File: src/rtl/jk_register_bank_if.sv
// Bus interface for jk_register_bank.
// Purpose : groups the control, data and status signals of the JK register bank.
// Signals : en, mode[1:0], j/k/d[WIDTH], ser_in   (master -> slave)
//           q, changed[WIDTH], carry, ser_out     (slave -> master)
interface jk_register_bank_if #(
  parameter int WIDTH = 8
);
  logic             en;
  logic [1:0]       mode;
  logic [WIDTH-1:0] j;
  logic [WIDTH-1:0] k;
  logic [WIDTH-1:0] d;
  logic             ser_in;
  logic [WIDTH-1:0] q;
  logic [WIDTH-1:0] changed;
  logic             carry;
  logic             ser_out;

  modport master (
    output en, mode, j, k, d, ser_in,
    input  q, changed, carry, ser_out
  );

  modport slave (
    input  en, mode, j, k, d, ser_in,
    output q, changed, carry, ser_out
  );
endinterface

File: src/rtl/jk_register_bank.sv
// WIDTH-bit register bank built from JK cells.
// Purpose : general control/status register and event counter with four modes
//           (per-bit JK, parallel load, shift-left, binary up-count), a per-bit
//           change report and a counter-wrap pulse.
// Ports   : clk  - rising-edge clock
//           rst  - synchronous reset, active-high
//           bus  - jk_register_bank_if.slave (en, mode, j, k, d, ser_in in;
//                  q, changed, carry, ser_out out)
module jk_register_bank #(
  parameter int          WIDTH     = 8,
  parameter logic [31:0] RESET_VAL = 32'h0
) (
  input  logic              clk,
  input  logic              rst,
  jk_register_bank_if.slave bus
);

  localparam logic [1:0] MODE_JK    = 2'b00;
  localparam logic [1:0] MODE_LOAD  = 2'b01;
  localparam logic [1:0] MODE_SHIFT = 2'b10;
  localparam logic [1:0] MODE_COUNT = 2'b11;

  logic [WIDTH-1:0] q_q, q_d;
  logic [WIDTH-1:0] changed_q, changed_d;
  logic             carry_q, carry_d;
  logic [WIDTH-1:0] shift_val;

  // A one-bit bank has nothing to shift along, so the serial input simply
  // replaces the bit.
  generate
    if (WIDTH == 1) begin : g_shift_w1
      assign shift_val = bus.ser_in;
    end else begin : g_shift_wn
      assign shift_val = {q_q[WIDTH-2:0], bus.ser_in};
    end
  endgenerate

  always_comb begin
    q_d     = q_q;
    carry_d = 1'b0;
    if (bus.en) begin
      unique case (bus.mode)
        // Characteristic JK equation: 00 hold, 01 clear, 10 set, 11 toggle.
        MODE_JK:    q_d = (q_q & ~bus.k) | (~q_q & bus.j);
        MODE_LOAD:  q_d = bus.d;
        MODE_SHIFT: q_d = shift_val;
        MODE_COUNT: begin
          q_d     = q_q + WIDTH'(1);
          carry_d = &q_q;
        end
        default:    q_d = q_q;
      endcase
    end
    changed_d = q_d ^ q_q;
  end

  always_ff @(posedge clk) begin
    if (rst) begin
      q_q       <= RESET_VAL[WIDTH-1:0];
      changed_q <= '0;
      carry_q   <= 1'b0;
    end else begin
      q_q       <= q_d;
      changed_q <= changed_d;
      carry_q   <= carry_d;
    end
  end

  assign bus.q       = q_q;
  assign bus.changed = changed_q;
  assign bus.carry   = carry_q;
  assign bus.ser_out = q_q[WIDTH-1];

endmodule

File: src/flat_wrapper.sv
// flat-port wrapper written by rule: the top's interface ports become plain ports
module jk_register_bank_flat 
#(
  parameter int          WIDTH     = 8,
  parameter logic [31:0] RESET_VAL = 32'h0
)
  (clk, rst, bus_en, bus_mode, bus_j, bus_k, bus_d, bus_ser_in, bus_q, bus_changed, bus_carry, bus_ser_out);
  jk_register_bank_if #(.WIDTH(WIDTH)) bus_i ();
  input  logic clk;
  input  logic rst;
  input wire logic [$bits(bus_i.en)-1:0] bus_en;
  input wire logic [$bits(bus_i.mode)-1:0] bus_mode;
  input wire logic [$bits(bus_i.j)-1:0] bus_j;
  input wire logic [$bits(bus_i.k)-1:0] bus_k;
  input wire logic [$bits(bus_i.d)-1:0] bus_d;
  input wire logic [$bits(bus_i.ser_in)-1:0] bus_ser_in;
  output wire logic [$bits(bus_i.q)-1:0] bus_q;
  output wire logic [$bits(bus_i.changed)-1:0] bus_changed;
  output wire logic [$bits(bus_i.carry)-1:0] bus_carry;
  output wire logic [$bits(bus_i.ser_out)-1:0] bus_ser_out;
  assign bus_i.en = bus_en;
  assign bus_i.mode = bus_mode;
  assign bus_i.j = bus_j;
  assign bus_i.k = bus_k;
  assign bus_i.d = bus_d;
  assign bus_i.ser_in = bus_ser_in;
  assign bus_q = bus_i.q;
  assign bus_changed = bus_i.changed;
  assign bus_carry = bus_i.carry;
  assign bus_ser_out = bus_i.ser_out;
  jk_register_bank #(.WIDTH(WIDTH), .RESET_VAL(RESET_VAL)) u_core (.clk(clk), .rst(rst), .bus(bus_i));
endmodule
File: config.mk
export PLATFORM = asap7
export DESIGN_NAME = jk_register_bank_flat
export DESIGN_NICKNAME = d
export VERILOG_FILES = /design/src/rtl/jk_register_bank_if.sv /design/src/rtl/jk_register_bank.sv /design/src/flat_wrapper.sv
export SDC_FILE = /design/constraint.sdc
export NUM_CORES = 1
export LEC_CHECK = 0
export BUFFER_PORTS_ARGS = -buffer_cell BUFx2_ASAP7_75t_R
export CAP_MARGIN = 5
export CORE_UTILIZATION = 56
export CORNER = WC
export DETAILED_ROUTE_END_ITERATION = 12
export GPL_TIMING_DRIVEN = 0
export PLACE_DENSITY = 0.94
export SYNTH_ARGS = -nofsm -noshare
export SYNTH_HDL_FRONTEND = slang
export SYNTH_SLANG_ARGS = --single-unit
File: constraint.sdc
# times in ps, capacitances in fF
create_clock -name clk -period 920 [get_ports clk]
set_input_delay 138 -clock clk [delete_from_list [all_inputs] [get_ports clk]]
set_output_delay 138 -clock clk [all_outputs]
set_load 0.5 [all_outputs]
==> results of run 1 <==
==> cell families (layout without fill, tap and decap cells) <==
kind of cell	count (synthesis)	count (layout)	synth area share (%)
AO/OA/AOI/OAI	47	47	31.4
XOR/XNOR	1	1	0.934
buffers and inverters	36	86	11.4
flip-flops	17	17	26.5
AND/OR/NAND/NOR	59	59	29.8
==> worst min path at each step <==
stage and endpoint:
3_5_place_dp u_core.bus.q[3], 2_1_floorplan u_core.bus.q[3], 6_report u_core.bus.q[6], 3_3_place_gp u_core.bus.q[3], 5_1_grt u_core.bus.q[6], 4_1_cts u_core.bus.q[6]
==> power by group through the flow <==
stage / combinational, mW / clock (mW) / sequential, mW
2_1_floorplan: 0.0110 / 0 / 0.0200
3_3_place_gp: 0.0150 / 0 / 0.0201
3_5_place_dp: 0.0152 / 0 / 0.0201
4_1_cts: 0.0152 / 0.00886 / 0.0194
5_1_grt: 0.0159 / 0.00941 / 0.0195
6_report: 0.0152 / 0.00888 / 0.0194
==> cell usage in the layout, fill, tap and decap left out <==
| cell type | instances |
|---|---|
| AND2x2_ASAP7_75t_R | 11 |
| AND3x1_ASAP7_75t_R | 9 |
| AND4x1_ASAP7_75t_R | 2 |
| AO21x1_ASAP7_75t_R | 8 |
| AO221x1_ASAP7_75t_R | 3 |
| AO222x2_ASAP7_75t_R | 1 |
| AO31x2_ASAP7_75t_R | 2 |
| AOI211x1_ASAP7_75t_R | 3 |
| AOI21x1_ASAP7_75t_R | 4 |
| AOI221x1_ASAP7_75t_R | 2 |
| BUFx2_ASAP7_75t_R | 56 |
| BUFx3_ASAP7_75t_R | 4 |
| BUFx6f_ASAP7_75t_R | 2 |
| DFFHQNx1_ASAP7_75t_R | 17 |
| INVx1_ASAP7_75t_R | 24 |
| NAND2x1_ASAP7_75t_R | 8 |
| NAND3x1_ASAP7_75t_R | 1 |
| NOR2x1_ASAP7_75t_R | 9 |
| NOR3x1_ASAP7_75t_R | 3 |
| OA211x2_ASAP7_75t_R | 4 |
| OA21x2_ASAP7_75t_R | 13 |
| OA31x2_ASAP7_75t_R | 1 |
| OAI21x1_ASAP7_75t_R | 6 |
| OR2x2_ASAP7_75t_R | 3 |
| OR3x1_ASAP7_75t_R | 8 |
| OR4x1_ASAP7_75t_R | 3 |
| OR5x1_ASAP7_75t_R | 2 |
| XNOR2x1_ASAP7_75t_R | 1 |
==> layout make-up <==
cell class | instances | area, sq um
Inverter | 24 | 1.05
Buffer | 12 | 1.08
Sequential cell | 17 | 4.96
Multi-Input combinational cell | 107 | 11.6
Fill cell | 174 | 8.85
Clock buffer | 4 | 0.292
Tap cell | 42 | 1.22
Timing Repair Buffer | 46 | 3.35
==> layer usage <==
layer	track usage, %	vias to the layer above
M6	0	0
M2	14.8	818
M1	-	648
M4	3.71	34
M7	0	-
M3	17.7	113
M5	3.13	0
==> metrics by stage <==
| stage | cells | power, mW | hold WS (ps) | setup slack, ps | util [%] |
|---|---|---|---|---|---|
| global placement | 248 | 0.0352 | 107 | 447 | 71.8 |
| CTS | 252 | 0.0435 | 106 | 489 | 72.7 |
| floorplan | 160 | 0.0311 | 105 | 493 | - |
| finish | 252 | 0.0435 | 107 | 489 | 72.7 |
| global route | 252 | 0.0448 | 105 | 478 | 72.7 |
| detailed placement | 248 | 0.0353 | 108 | 448 | 71.8 |
==> sequential cells by signal, summed over array words and instances (netlist names) <==
register and cells:
u_core.bus.q 8, u_core.bus.carry 1, u_core.bus.changed 8
==> metrics.txt, run 1 <==
# TYPE chip_impl_metric gauge
chip_impl_metric{name="crit_path_max_incr_delay",unit="ps"} 81
chip_impl_metric{name="critPathBufInv",unit=""} 4
chip_impl_metric{name="grt_start_max_net_pins",unit=""} 11
chip_impl_metric{name="max_cap_viol_count",unit=""} 0
chip_impl_info{name="tritoncts",value="built"} 1
chip_impl_info{name="crit_path_end",value="bus_q[7]"} 1
chip_impl_info{name="timing.critical_path.to_type",value="primary output"} 1
chip_impl_info{name="commonest_cells_post_synth",value="INVx1_ASAP7_75t_R (24), DFFHQNx1_ASAP7_75t_R (17), OA21x2_ASAP7_75t_R (13), AND2x2_ASAP7_75t_R (11)"} 1
chip_impl_info{name="highest_layer",value="M5"} 1
chip_impl_metric{name="area_after_dpl",unit="sq um"} 23.3
chip_impl_info{name="grt_setup_unrepaired",value="no"} 1
chip_impl_metric{name="clock-skew-final",unit="ps"} 6.08
chip_impl_info{name="reg2reg_from",value="u_core.bus.q[4]"} 1
chip_impl_metric{name="cts_num_sinks",unit=""} 17
chip_impl_metric{name="port_buffers",unit=""} 46
chip_impl_metric{name="initial_utilization",unit="%"} 57.7
chip_impl_metric{name="drc",unit=""} 0
chip_impl_info{name="yosys.area.top_type",value="DFFHQNx1_ASAP7_75t_R"} 1
chip_impl_metric{name="syn-num-nets",unit=""} 190
chip_impl_metric{name="routedWlPerCell",unit="microns"} 1.53
chip_impl_metric{name="first_pass_iters",unit=""} 4
chip_impl_metric{name="share_seq_of_total_power",unit="%"} 44.6
chip_impl_metric{name="post_synth_inst_count",unit=""} 160
chip_impl_info{name="hold_path.class",value="in -> reg"} 1
chip_impl_metric{name="postCtsSetupBuffers",unit=""} 0
chip_impl_metric{name="cts.reportedPaths.clkPinSlew",unit="ps"} 48
chip_impl_info{name="synth_area_leaders",value="DFFHQNx1_ASAP7_75t_R (26%), OA21x2_ASAP7_75t_R (7.1%), INVx1_ASAP7_75t_R (5.6%)"} 1
chip_impl_metric{name="tightest_slew",unit="ps"} 118
chip_impl_metric{name="power_report.internal_total",unit="uW"} 29.9
chip_impl_info{name="path_common_cell",value="BUFx2_ASAP7_75t_R"} 1
chip_impl_metric{name="floorplan.core_area",unit="sq um"} 32.5
chip_impl_metric{name="pwr_density_cell",unit="nW/um^2"} 1840
chip_impl_info{name="setup.worst_path.class",value="reg -> out"} 1
chip_impl_metric{name="summed_area_of_non_filler_cells_in_the_final_layout",unit="sq um"} 23.6
chip_impl_metric{name="post_drt_via_cell_ratio",unit=""} 6.40
chip_impl_info{name="critPathTopFamily",value="buffers and inverters"} 1
chip_impl_metric{name="gp_routability_congestion",unit=""} 0.489
chip_impl_metric{name="clkLatencyLatePin",unit="ps"} 67
chip_impl_metric{name="path_max_fanout",unit=""} 7
chip_impl_info{name="worst_path_max_delay_cell",value="DFFHQNx1_ASAP7_75t_R"} 1
chip_impl_metric{name="cts_inserted_buffers",unit=""} 3
chip_impl_metric{name="drive_above_1_share",unit="%"} 46.2
chip_impl_metric{name="dieHeight",unit="microns"} 7.78
chip_impl_metric{name="p_leak",unit="nW"} 274
chip_impl_metric{name="grt_overflow_total",unit=""} 0
chip_impl_metric{name="detailedRoute.firstIterationViolations",unit=""} 39
chip_impl_info{name="ctsRootBufferMaster",value="BUFx2_ASAP7_75t_R"} 1
chip_impl_metric{name="drt_wirelength",unit="microns"} 386
chip_impl_metric{name="timing.reg2reg.worst_path_depth",unit=""} 5
chip_impl_metric{name="vdd.ir_drop.worst",unit="V"} 0.00124
chip_impl_metric{name="netlist_area",unit="sq um"} 18.7
chip_impl_metric{name="netlist.area_leader.share",unit="%"} 26.5
chip_impl_metric{name="p_comb_share",unit="%"} 35.0
chip_impl_metric{name="worst_hold_path.num_cells",unit=""} 2
chip_impl_metric{name="layout_min_cycle_time",unit="ps"} 431
chip_impl_metric{name="p_clk_share",unit="%"} 20.4
chip_impl_metric{name="min_period_over_period",unit="%"} 46.8
chip_impl_metric{name="setup_total_negative_slack",unit="ps"} 0
chip_impl_metric{name="max_clock_freq",unit="MHz"} 2320
chip_impl_metric{name="grt_pass1_vias",unit=""} 1520
chip_impl_metric{name="cp_data_required_time",unit="ps"} 782
chip_impl_metric{name="timing.final.max_slew_violations",unit=""} 0
chip_impl_metric{name="htreeDepth",unit=""} 1
chip_impl_metric{name="setup_viol_count_final",unit=""} 0
chip_impl_metric{name="yosysSeqAreaShare",unit="%"} 26.5
chip_impl_metric{name="hold_viol_final",unit=""} 0
chip_impl_metric{name="net-switching-power",unit="uW"} 13.3
chip_impl_info{name="hold_path.startpoint",value="rst"} 1
chip_impl_metric{name="syn_to_final_growth",unit="%"} 26.0
chip_impl_metric{name="cts.hold.buffers_added",unit=""} 0
chip_impl_metric{name="reg2reg_slack",unit="ps"} 498
chip_impl_metric{name="floorplan.die_area",unit="sq um"} 60.6
chip_impl_metric{name="yosys_register_bits",unit=""} 17
chip_impl_metric{name="n_antenna_cell",unit=""} 0
chip_impl_metric{name="place.detailed.hpwl",unit="microns"} 310
chip_impl_info{name="status",value="finished clean"} 1
chip_impl_info{name="critPathLaunchType",value="flop"} 1
chip_impl_info{name="yosys.cell_count.top_type",value="INVx1_ASAP7_75t_R"} 1
chip_impl_metric{name="arrival",unit="ps"} 293
chip_impl_metric{name="routed-wl-m3",unit="microns"} 188
chip_impl_metric{name="chipWidth",unit="microns"} 7.78
chip_impl_metric{name="first_pass_grt_wire_length",unit="microns"} 620
chip_impl_metric{name="num_io_pins",unit=""} 48
chip_impl_metric{name="worstSetupPathDepth",unit=""} 4
chip_impl_metric{name="synthDistinctLibCells",unit=""} 28
chip_impl_metric{name="globalRouteTotalUtil",unit="%"} 8.08
chip_impl_metric{name="m4_routed_length",unit="microns"} 47
chip_impl_metric{name="route.vias.total",unit=""} 1613
chip_impl_metric{name="worst_slew_margin_rel",unit="%"} 63.2
chip_impl_metric{name="post_synth.cell_area_avg",unit="sq um"} 0.117
chip_impl_metric{name="power_switching_share",unit="%"} 30.7
chip_impl_metric{name="clockBufferDepth",unit=""} 2
chip_impl_info{name="r2r-end",value="u_core.bus.q[6]"} 1
chip_impl_metric{name="cts_resized",unit=""} 0
chip_impl_metric{name="drt.antenna.violating_nets",unit=""} 0
chip_impl_info{name="path_cells",value="BUFx2 > INVx1 > BUFx2 > BUFx2"} 1
chip_impl_info{name="startpoint",value="u_core.bus.q[7]"} 1
chip_impl_metric{name="final_net_count",unit=""} 241
chip_impl_metric{name="yosys_warnings",unit=""} 1
chip_impl_info{name="synth_top_flop_cell",value="DFFHQNx1_ASAP7_75t_R"} 1
chip_impl_metric{name="placement_rows",unit=""} 21
chip_impl_metric{name="asyncSetResetFlopFracSynth",unit="%"} 0
chip_impl_metric{name="wl_m2",unit="microns"} 124
Power figures use the tool's default switching activity.
==> inputs of run 2 (changes only) <==
CORE_UTILIZATION = 52   (was 56)
PLACE_DENSITY = 0.89   (was 0.94)
clock period = 435 ps   (was 920 ps; I/O delays follow)
==> metrics.txt, run 2 (same netlist as run 1, synthesis figures left out) <==
# TYPE chip_impl_metric gauge
chip_impl_info{name="status",value="finished clean"} 1
chip_impl_metric{name="cts_resized",unit=""} 0
chip_impl_metric{name="htreeDepth",unit=""} 1
chip_impl_metric{name="clock-skew-final",unit="ps"} 6.96
chip_impl_metric{name="multi_input_area",unit="sq um"} 11.6
chip_impl_metric{name="placement.setup.worst_slack",unit="ps"} 22.8
chip_impl_info{name="critPathLaunchType",value="flop"} 1
chip_impl_metric{name="num_io_pins",unit=""} 48
chip_impl_metric{name="power_switching_share",unit="%"} 29.3
chip_impl_metric{name="pwr_density_cell",unit="nW/um^2"} 4130
chip_impl_metric{name="floorplan.core_area",unit="sq um"} 33.7
chip_impl_metric{name="route.vias.total",unit=""} 1587
chip_impl_metric{name="cts_num_sinks",unit=""} 17
chip_impl_metric{name="initial_utilization",unit="%"} 55.6
chip_impl_metric{name="min_period_over_period",unit="%"} 96.3
chip_impl_metric{name="clkLatencyLatePin",unit="ps"} 68
chip_impl_info{name="grt-busiest-layer",value="M2"} 1
chip_impl_metric{name="drt_wirelength",unit="microns"} 393
chip_impl_metric{name="globalRouteTotalUtil",unit="%"} 7.60
chip_impl_metric{name="place.detailed.hpwl",unit="microns"} 320
chip_impl_info{name="tritoncts",value="built"} 1
chip_impl_metric{name="drive_above_1_share",unit="%"} 46.2
chip_impl_metric{name="p_total",unit="uW"} 98.1
chip_impl_metric{name="postCtsSetupBuffers",unit=""} 0
chip_impl_metric{name="setup_total_negative_slack",unit="ps"} 0
chip_impl_metric{name="drt.antenna.violating_nets",unit=""} 0
chip_impl_metric{name="worst_slew_margin_rel",unit="%"} 63.6
chip_impl_metric{name="hold_viol_final",unit=""} 0
chip_impl_metric{name="share_seq_of_total_power",unit="%"} 41.8
chip_impl_metric{name="port_buffers",unit=""} 46
chip_impl_metric{name="final_net_count",unit=""} 241
chip_impl_metric{name="timing.final.max_slew_violations",unit=""} 0
chip_impl_metric{name="drc",unit=""} 0
chip_impl_metric{name="layout_min_cycle_time",unit="ps"} 419
chip_impl_metric{name="dieHeight",unit="microns"} 8.00
chip_impl_metric{name="finalHoldWorstSlack",unit="ps"} 31.3
chip_impl_info{name="hold_path.class",value="in -> reg"} 1
chip_impl_info{name="grt_setup_unrepaired",value="no"} 1
chip_impl_metric{name="gp_routability_congestion",unit=""} 0.505
chip_impl_metric{name="max_clock_freq",unit="MHz"} 2390
chip_impl_metric{name="chipWidth",unit="microns"} 8.00
chip_impl_metric{name="grt_pass1_vias",unit=""} 1534
chip_impl_metric{name="max_cap_viol_count",unit=""} 0
chip_impl_metric{name="tightest_slew",unit="ps"} 117
chip_impl_metric{name="p_clk_share",unit="%"} 25.7
chip_impl_metric{name="floorplan.die_area",unit="sq um"} 64.0
chip_impl_metric{name="gr-usage-m3",unit="%"} 14.5
chip_impl_info{name="setup.worst_path.class",value="reg -> reg"} 1
chip_impl_metric{name="n_antenna_cell",unit=""} 0
chip_impl_metric{name="clockBufferDepth",unit=""} 2
chip_impl_metric{name="post_drt_via_cell_ratio",unit=""} 6.30
chip_impl_metric{name="cts.hold.buffers_added",unit=""} 0
chip_impl_metric{name="power_report.internal_total",unit="uW"} 69.1
chip_impl_metric{name="p_leak",unit="nW"} 277
chip_impl_metric{name="net-switching-power",unit="uW"} 28.7
chip_impl_metric{name="first_pass_grt_wire_length",unit="microns"} 649
chip_impl_metric{name="setup_viol_count_final",unit=""} 0
chip_impl_metric{name="placement_rows",unit=""} 21
chip_impl_metric{name="cts.reportedPaths.clkPinSlew",unit="ps"} 52
chip_impl_info{name="ctsRootBufferMaster",value="BUFx2_ASAP7_75t_R"} 1
chip_impl_metric{name="grt.m4_usage",unit="%"} 1.70
chip_impl_metric{name="first_pass_iters",unit=""} 3
chip_impl_metric{name="path_max_fanout",unit=""} 7
chip_impl_metric{name="use_m2",unit="%"} 16.2
chip_impl_metric{name="cts_inserted_buffers",unit=""} 3
chip_impl_metric{name="routedWlPerCell",unit="microns"} 1.56
chip_impl_metric{name="arrival",unit="ps"} 464
chip_impl_info{name="mostFrequentLayoutCell",value="BUFx2_ASAP7_75t_R"} 1
chip_impl_metric{name="reg2reg_slack",unit="ps"} 16
chip_impl_metric{name="final.fill_count",unit=""} 180
chip_impl_metric{name="p_comb_share",unit="%"} 32.5
chip_impl_metric{name="grt_overflow_total",unit=""} 0
chip_impl_metric{name="vdd.ir_drop.worst",unit="V"} 0.00142
chip_impl_info{name="timing.critical_path.to_type",value="flop"} 1
chip_impl_metric{name="post-route-worst-setup-slack",unit="ps"} 16.1
chip_impl_metric{name="cp_data_required_time",unit="ps"} 480
chip_impl_info{name="most-common-layout-cells",value="BUFx2_ASAP7_75t_R (55), INVx1_ASAP7_75t_R (24), DFFHQNx1_ASAP7_75t_R (17)"} 1
chip_impl_metric{name="detailedRoute.firstIterationViolations",unit=""} 52
chip_impl_metric{name="grt_start_max_net_pins",unit=""} 11
chip_impl_metric{name="syn_to_final_growth",unit="%"} 26.7
chip_impl_metric{name="postLayoutCoreUtil",unit="%"} 70.5
chip_impl_metric{name="layout.area.seq",unit="sq um"} 4.96
run 2: changes by cell type in the layout (fill, tap and decap cells not counted):
cell / before / now
BUFx10_ASAP7_75t_R: 0 / 1
BUFx2_ASAP7_75t_R: 56 / 55
run 2: final timing paths:
check	to	cells past startpoint	from
worst max-delay path	u_core.bus.q[6]	6	u_core.bus.q[3]
worst min-delay path	u_core.bus.q[5]	2	rst
worst max register to register	u_core.bus.q[6]	6	u_core.bus.q[3]
worst min register to register	u_core.bus.q[3]	2	u_core.bus.q[3]
run 2: power groups by stage:
stage               clock (mW)  combinational (mW)  sequential [mW]
CTS                     0.0253              0.0320           0.0410
global placement             0              0.0314           0.0425
detailed placement           0              0.0319           0.0425
floorplan                    0              0.0232           0.0423
finish                  0.0252              0.0319           0.0410
global route            0.0265              0.0335           0.0411
run 2: through the flow:
stage          instance area [sq um]  cells
2_1_floorplan                   18.7    160
3_3_place_gp                    23.3    248
3_5_place_dp                    23.3    248
4_1_cts                         23.7    252
5_1_grt                         23.7    252
6_report                        23.7    252
run 2: final cells by class:
class / instances / area share, %
tap: 42 / 5.16
timing repair buffer: 46 / 14.1
buffer: 12 / 4.55
clock buffer: 4 / 1.78
multi-input combinational: 107 / 49.1
sequential: 17 / 20.9
inverter: 24 / 4.42
run 2: per-layer routing:
metal,up-vias,routed length [microns]
M1,649,-
M2,807,142
M3,99,180
M4,32,35
M5,0,34
M6,0,0
M7,-,0
run 2: critical path: stages, from the launching register on:
cell,delay [ps]
DFFHQNx1_ASAP7_75t_R,89
BUFx6f_ASAP7_75t_R,37
OR5x1_ASAP7_75t_R,95
OA21x2_ASAP7_75t_R,48
OA211x2_ASAP7_75t_R,55
OR3x1_ASAP7_75t_R,50
AOI21x1_ASAP7_75t_R,19
